## src/rtl/sqr_pkg.sv

```systemverilog
// sqr_pkg: shared FSM state type, default width and counter-width helper for seq_squarer
package sqr_pkg;
  typedef enum logic [1:0] {IDLE, CALC, DONE} sqr_state_t;
  localparam int SQR_W_DEFAULT = 4;
  function automatic int sqr_cnt_w(input int w);
    return $clog2(w) + 1;
  endfunction
endpackage

```

## src/rtl/sqr_shift_add_dp.sv

```systemverilog
// sqr_shift_add_dp: shift-add datapath (operands, 2W accumulator, bit counter); load latches in_data, step runs one iteration, acc_next/last feed the FSM
module sqr_shift_add_dp import sqr_pkg::*; #(
  parameter int W = SQR_W_DEFAULT
) (
  input  logic           clk,
  input  logic           rst,
  input  logic           load,
  input  logic           step,
  input  logic [W-1:0]   in_data,
  output logic [2*W-1:0] acc_next,
  output logic           last
);
  localparam int CW = sqr_cnt_w(W);
  logic [W-1:0] mcand, mplier, mplier_sh;
  logic [2*W-1:0] acc;
  logic [CW-1:0] cnt;
  assign mplier_sh = mplier >> cnt;
  assign acc_next = mplier_sh[0] ? acc + ((2*W)'(mcand) << cnt) : acc;
  assign last = cnt == CW'(W - 1);
  always_ff @(posedge clk or posedge rst)
    if (rst) begin
      mcand <= '0;
      mplier <= '0;
      acc <= '0;
      cnt <= '0;
    end else if (load) begin
      mcand <= in_data;
      mplier <= in_data;
      acc <= '0;
      cnt <= '0;
    end else if (step) begin
      acc <= acc_next;
      cnt <= cnt + CW'(1);
    end
endmodule

```

## src/rtl/seq_squarer.sv

```systemverilog
// seq_squarer: sequential squarer, W-cycle shift-add with valid/ready handshakes; SQR_FAST_TRIVIAL_EN makes operands 0/1 skip CALC
module seq_squarer import sqr_pkg::*; #(
  parameter int W = SQR_W_DEFAULT
) (
  input  logic           clk,
  input  logic           rst,
  input  logic           in_valid,
  input  logic [W-1:0]   in_data,
  output logic           in_ready,
  output logic           out_valid,
  output logic [2*W-1:0] out_data,
  input  logic           out_ready,
  output logic           busy
);
  sqr_state_t state;
  logic accept, last, trivial;
  logic [2*W-1:0] acc_next;
  assign in_ready = state == IDLE;
  assign out_valid = state == DONE;
  assign busy = state != IDLE;
  assign accept = in_valid && in_ready;
`ifdef SQR_FAST_TRIVIAL_EN
  assign trivial = in_data <= W'(1);
`else
  assign trivial = 1'b0;
`endif
  sqr_shift_add_dp #(.W(W)) u_dp (
    .clk(clk), .rst(rst), .load(accept), .step(state == CALC),
    .in_data(in_data), .acc_next(acc_next), .last(last)
  );
  always_ff @(posedge clk or posedge rst)
    if (rst) begin
      state <= IDLE;
      out_data <= '0;
    end else if (accept) begin
      state <= trivial ? DONE : CALC;
      if (trivial) out_data <= (2*W)'(in_data);
    end else if (state == CALC && last) begin
      state <= DONE;
      out_data <= acc_next;
    end else if (state == DONE && out_ready)
      state <= IDLE;
endmodule
```

## config.mk

```make
export PLATFORM = ihp-sg13g2
export DESIGN_NAME = seq_squarer
export DESIGN_NICKNAME = d
export VERILOG_FILES = /design/src/rtl/sqr_pkg.sv /design/src/rtl/sqr_shift_add_dp.sv /design/src/rtl/seq_squarer.sv
export SDC_FILE = /design/constraint.sdc
export NUM_CORES = 1
export LEC_CHECK = 0
export BUFFER_PORTS_ARGS = -buffer_cell sg13g2_buf_4
export CAP_MARGIN = 10
export CORE_MARGIN = 20
export CORE_UTILIZATION = 30
export DETAILED_ROUTE_END_ITERATION = 16
export HOLD_SLACK_MARGIN = 0.06
export PLACE_DENSITY_LB_ADDON = 0.3
export SYNTH_ARGS = -nofsm -noshare
export SYNTH_HDL_FRONTEND = slang
export SYNTH_SLANG_ARGS = --single-unit
```

## constraint.sdc

```tcl
create_clock -name clk -period 1.8 [get_ports clk]
set_input_delay 0.09 -clock clk [delete_from_list [all_inputs] [get_ports clk]]
set_output_delay 0.09 -clock clk [all_outputs]
set_load 0.01 [all_outputs]
```

==> run metrics, run 1 <==
tap cells 0; final hold vios 0; slowest stage delay, CP 250 ps; sequential area share after synthesis 40.7%; DRC violations left 0; largest net degree at the start of global routing 9; Metal3 wire length 2460 um; final worst path period share 95.1%; Net Count, Synth 212; max-fanout violation count 0; Setup WS pre-CTS 45.9 ps; initial core utilization 31.9%; Root Driver buf_4; Synth area leader dfrbpq_1; DRT antenna net count 0; relative slew slack 89.9%; Core ar. 0.00943 mm2; PwrDens 279 mW/mm2; hpwl dp 4480 um; P_leak 386 nW; CTS sink count 25; PnR Total Power 976 uW; total grt overflow 0; sequential power share 73.6%; Sw Ratio 14.2%; vias in the first global route 1533; Mapped Area 0.00301 mm2; die height 140 um; Top Layer Used Metal4; CTS max path bufs 2; antenna violations before repair 0; final setup violation count 0; count leader, synth dfrbpq_1; Iter 0 DRT Violations 68; area grow syn2layout 16.2%; GPL Wtd Cong 0.474; Clock transition at path regs 50 ps; status completed; CP max FO 5; DP Area 0.00336 mm2; WL Metal2 3080 um; Max-cap violations 0; pins over their slew limit 0; Synth Instances 204; top cells by area, synth dfrbpq_1 (41%), a21oi_1 (5.1%), mux2_1 (4.8%); Metal4 WL 103 um; startpoint class of the critical path flip-flop; setup ws final 88.8 ps; number of I/O port buffers 18; Fill cells 614; CP cell instances mux2_1, mux2_1, a221oi_1, a21oi_2, a221oi_1, buf_2, a21o_2, a21o_1, nand4_1, nand3b_1; critical path buffer and inverter count 1; dominant synthesized flop cell dfrbpq_1; crit-path leading delay family compound AO/OA/AOI/OAI gates; drt pass-1 iters 4; Worst IR Drop VDD 0.00158 V; final core occ 37.1%; Worst EP arrival 1790 ps; Yosys cell types 32; clock skew 1.43 ps; overall via count from detail_route 1505; FMAX 0.584 GHz; Tot GR Track Use 4.13%; worst setup path class reg2reg; pin slew with the least headroom to its limit 254 ps; min Tclk post-route 1710 ps; Final Cell Area 0.00350 mm2; CTS buffer count 5; DR vias/cell 6.12; # nets final 253; CTS HTree Levels 2; share of cells above drive strength 1 12.6%; synth warn 1; Die ar. 0.0196 mm2; Post-synth top cells dfrbpq_1 (25), nand2_1 (19), a21oi_1 (17); Comb pwr share 2.0%; Top Ports 19; CTS tree built; die span in x 140 um; clock network fraction of design power 24.4%; WL per Instance 22.9 um; Worst Setup End Kind flip-flop; worst-skew pair later-pin latency 190 ps; TNS Setup 0 ps; antenna cell count 0; Total Wirelength 5640 um; NetSw 139 uW; Crit-path slowest cell a221oi_1; post-synthesis register bit count 25; Req. time, crit path 1880 ps; Post-Syn Area per Cell 14.8 um2; first-pass GRT wire length 9190 um; Hold WC Path Type in2reg; post-synth top area share 40.7%; row cnt 25; P_int 837 uW
## routing by layer
| layer | GRT usage (%) | up-vias |
|---|---|---|
| Metal5 | 0 | - |
| Metal4 | 0 | 0 |
| Metal3 | 6.73 | 17 |
| Metal2 | 10.2 | 678 |
| Metal1 | - | 810 |
## final timing paths
path	slack [ps]	depth (start not counted)	endpoint	from
hold / removal	70	3	state[0]$_DFFE_PP0P_	in_valid
max in group asynchronous	1090	4	u_dp.acc[6]$_DFFE_PP0P_	rst
setup / recovery	90	10	u_dp.acc[7]$_DFFE_PP0P_	u_dp.cnt[0]$_DFFE_PP0P_
min in group asynchronous	220	2	u_dp.acc[0]$_DFFE_PP0P_	rst
setup reg to reg	90	10	u_dp.acc[7]$_DFFE_PP0P_	u_dp.cnt[0]$_DFFE_PP0P_
hold reg to reg	310	2	out_data[2]$_DFFE_PP0P_	out_data[2]$_DFFE_PP0P_
## through the flow
step / std cells / hold WS [ps]
floorplan: 204 / 166
global placement: 235 / 243
detailed placement: 235 / 246
CTS: 244 / 64.7
global route: 246 / 63.9
finish: 246 / 74.5
## power by group through the flow
stage               combinational [mW]  sequential, mW  clock [mW]
finish                          0.0194           0.718       0.238
detailed placement              0.0173           0.729           0
floorplan                      0.00522           0.729           0
global placement                0.0172           0.729           0
global route                    0.0213           0.717       0.273
CTS                             0.0187           0.718       0.251
## cell usage in the layout, fill, tap and decap left out, types with 4 or more instances in the layout
cell type	count
nand3_1	9
mux2_1	8
and3_1	5
dfrbpq_1	25
a22oi_1	5
o21ai_1	12
buf_4	23
inv_1	15
nor2_1	15
nor2b_1	9
nand2b_1	5
xnor2_1	7
a21oi_1	17
nor3_1	7
buf_1	20
and2_1	8
or2_1	4
nand2_1	19
a21o_1	9
## final cells by class
type,instances,area (um2),share of cell area [%]
multi-input cells,158,1650,47.3
flip-flops and latches,25,1220,35.0
repair buffers,43,466,13.3
clock buffers,5,72.6,2.07
inverters,12,65.3,1.87
clock inverters,3,16.3,0.467
## logic make-up after synthesis
kind of cell	share of synthesized area, %
multiplexers	6.09
buffers and inverters	4.64
AO/OA/AOI/OAI	16.3
XOR/XNOR	4.82
AND/OR/NAND/NOR	27.5
flip-flops	40.7
## state kept, by name, indices dropped and copies added (netlist names)
signal and cells:
state 2, u_dp.acc 8, out_data 8, u_dp.mcand 4, u_dp.cnt 3
## worst register-to-register path, stage delays in order (launching register included)
cell      delay [ps]
dfrbpq_1         200
mux2_1           200
mux2_1           150
a221oi_1         250
a21oi_2           70
a221oi_1         150
buf_2            130
a21o_2           150
a21o_1           130
nand4_1          120
nand3b_1          60
## repair_timing
action,in CTS,in global routing
endpoints found under the hold margin,1,1
endpoints found under the setup margin,0,8
resized for setup,0,2
setup buffers,0,1
hold buffers,1,1
(Power assumes the default switching activity.)
==> inputs of run 2 (changes only) <==
Settings changed: CTS_BUF_LIST set to sg13g2_buf_8.
==> run metrics, run 2 (synthesis results as in run 1) <==
total grt overflow 0 (unchanged); min Tclk post-route 1700 ps (was 1710 ps); first-pass GRT wire length 9220 um (was 9190 um); final worst path period share 94.4% (was 95.1%); tap cells 0 (unchanged); Tot GR Track Use 4.14% (was 4.13%); final setup violation count 0 (unchanged); final hold vios 0 (unchanged); P_leak 386 nW (about the same); row cnt 25 (unchanged); Worst Setup End Kind flip-flop (unchanged); relative slew slack 89.6% (was 89.9%); # nets final 251 (was 253); CTS sink count 25 (unchanged); GPL Wtd Cong 0.474 (unchanged); vias in the first global route 1529 (was 1533); Core ar. 0.00943 mm2 (unchanged); TNS Setup 0 ps (unchanged); r2r endpoint u_dp.acc[7]$_DFFE_PP0P_ (unchanged); Top Ports 19 (unchanged); clock network fraction of design power 32.7% (was 24.4%); total area of sequential cells 0.00122 mm2 (unchanged); sequential power share 65.8% (was 73.6%); max-fanout violation count 0 (unchanged); CTS buffer count 5 (unchanged); Sw Ratio 14.2% (about the same); DR vias/cell 6.18 (was 6.12); Iter 0 DRT Violations 60 (was 68); R2R Setup Slk 100 ps (was 90 ps); FMAX 0.589 GHz (was 0.584 GHz); largest registers out_data: 8 flops, u_dp.acc: 8 flops, u_dp.mcand: 4 flops (unchanged); CTS tree built (unchanged); DRC violations left 0 (unchanged); most frequent cells in the layout dfrbpq_1 (25), buf_1 (20), nand2_1 (19), buf_4 (18), a21oi_1 (17) (was dfrbpq_1 (25), buf_4 (23), buf_1 (20), nand2_1 (19), a21oi_1 (17)); Fill cells 614 (unchanged); CTS max path bufs 2 (unchanged); most common cell after layout, fill and taps aside dfrbpq_1 (unchanged); CP max FO 5 (unchanged); Req. time, crit path 1830 ps (was 1880 ps); die span in x 140 um (unchanged); hpwl dp 4480 um (unchanged); initial core utilization 31.9% (unchanged); Hold WC Path Type in2reg (unchanged); CP startpoint u_dp.cnt[0]$_DFFE_PP0P_ (unchanged); worst setup path class reg2reg (unchanged); startpoint class of the critical path flip-flop (unchanged); clock skew 0.867 ps (was 1.43 ps); WL per Instance 23.2 um (was 22.9 um); antenna cell count 0 (unchanged); worst r2r src u_dp.cnt[0]$_DFFE_PP0P_ (unchanged); Clock transition at path regs 30 ps (was 50 ps); largest net degree at the start of global routing 9 (unchanged); overall via count from detail_route 1509 (was 1505); hold-fix buffers at CTS 0 (was 1); share of cells above drive strength 1 12.7% (was 12.6%); antenna violations before repair 0 (unchanged); pin slew with the least headroom to its limit 261 ps (was 254 ps); PwrDens 312 mW/mm2 (was 279 mW/mm2); CTS HTree Levels 2 (unchanged); status completed (unchanged); Max-cap violations 0 (unchanged); pins over their slew limit 0 (unchanged); critical path endpoint u_dp.acc[7]$_DFFE_PP0P_ (unchanged); NetSw 156 uW (was 139 uW); DRT antenna net count 0 (unchanged); Worst IR Drop VDD 0.00165 V (was 0.00158 V); Total Wirelength 5660 um (was 5640 um); DP Area 0.00336 mm2 (unchanged); number of I/O port buffers 18 (unchanged); Worst R2R Path Depth 10 (unchanged); P_int 940 uW (was 837 uW); worst-skew pair later-pin latency 150 ps (was 190 ps); drt pass-1 iters 4 (unchanged); Final Cell Area 0.00351 mm2 (was 0.00350 mm2); unrepaired setup endpoints after global routing no; die height 140 um (unchanged); Root Driver buf_8 (was buf_4); Multi-input gate area 0.00165 mm2 (unchanged); area grow syn2layout 16.6% (was 16.2%); Worst EP arrival 1730 ps (was 1790 ps); Die ar. 0.0196 mm2 (unchanged); Comb pwr share 1.5% (was 2.0%); PnR Total Power 1.10 mW (was 976 uW)
==> run 2: changes by cell type in the layout (fill, tap and decap cells not counted), sizes merged <==
| cell | change |
|---|---|
| dlygate4sd3 | -2 |
==> run 2: what timing repair did <==
| item | CTS | global route |
|---|---|---|
| setup buffers | 0 | 1 |
| setup endpoints to repair | 0 | 7 |
| gates resized for setup | 0 | 2 |
==> run 2: how the worst min path moves through the flow <==
stage          cells past startpoint  startpoint                    to
2_1_floorplan                      1   out_ready  state[1]$_DFFE_PP0P_
3_3_place_gp                       2   out_ready  state[1]$_DFFE_PP0P_
3_5_place_dp                       2   out_ready  state[1]$_DFFE_PP0P_
4_1_cts                            2   out_ready  state[1]$_DFFE_PP0P_
5_1_grt                            2   out_ready  state[1]$_DFFE_PP0P_
6_report                           2   out_ready  state[1]$_DFFE_PP0P_
==> run 2: power by group through the flow <==
stage | Sequential (mW) | Clock, mW | Combinational, mW
after floorplan | 0.729 | 0 | 0.00522
after global placement | 0.729 | 0 | 0.0172
after detailed placement | 0.729 | 0 | 0.0173
after CTS | 0.722 | 0.370 | 0.0173
after global routing | 0.721 | 0.390 | 0.0185
final | 0.722 | 0.358 | 0.0167
==> run 2: per-layer routing <==
metal   wire length (um)  global-route usage (%)  share of wire, %  up-vias
Metal1                 -                       -                 -      804
Metal2              3030                    10.6                54      676
Metal3              2510                    6.44                44       29
Metal4               117                       0               2.1        0
Metal5                 0                       0                 0        -
==> run 2: cell type report <==
cell class | count | area share, %
repair buffers | 41 | 12.4
flip-flops and latches | 25 | 34.9
inverters | 12 | 1.86
clock buffers | 5 | 3.36
clock inverters | 3 | 0.465
multi-input cells | 158 | 47.1
==> run 2: worst max-delay path, cell delays in order, from the launching register on <==
cell and delay, ps:
dfrbpq_1 190, mux2_1 200, mux2_1 150, a221oi_1 250, a21oi_2 70, a221oi_1 150, buf_2 130, a21o_2 150
a21o_1 130, nand4_1 120, nand3b_1 60
==> run 2: stage by stage <==
step,util (%),instances,hold WS [ps],setup WS (ps)
final,37.2,244,91.4,101
after global routing,37.2,244,90.4,4.57
after CTS,37.0,243,86.3,33.5
after detailed placement,35.6,235,246,45.9
after global placement,35.6,235,243,121
after floorplan,-,204,166,182
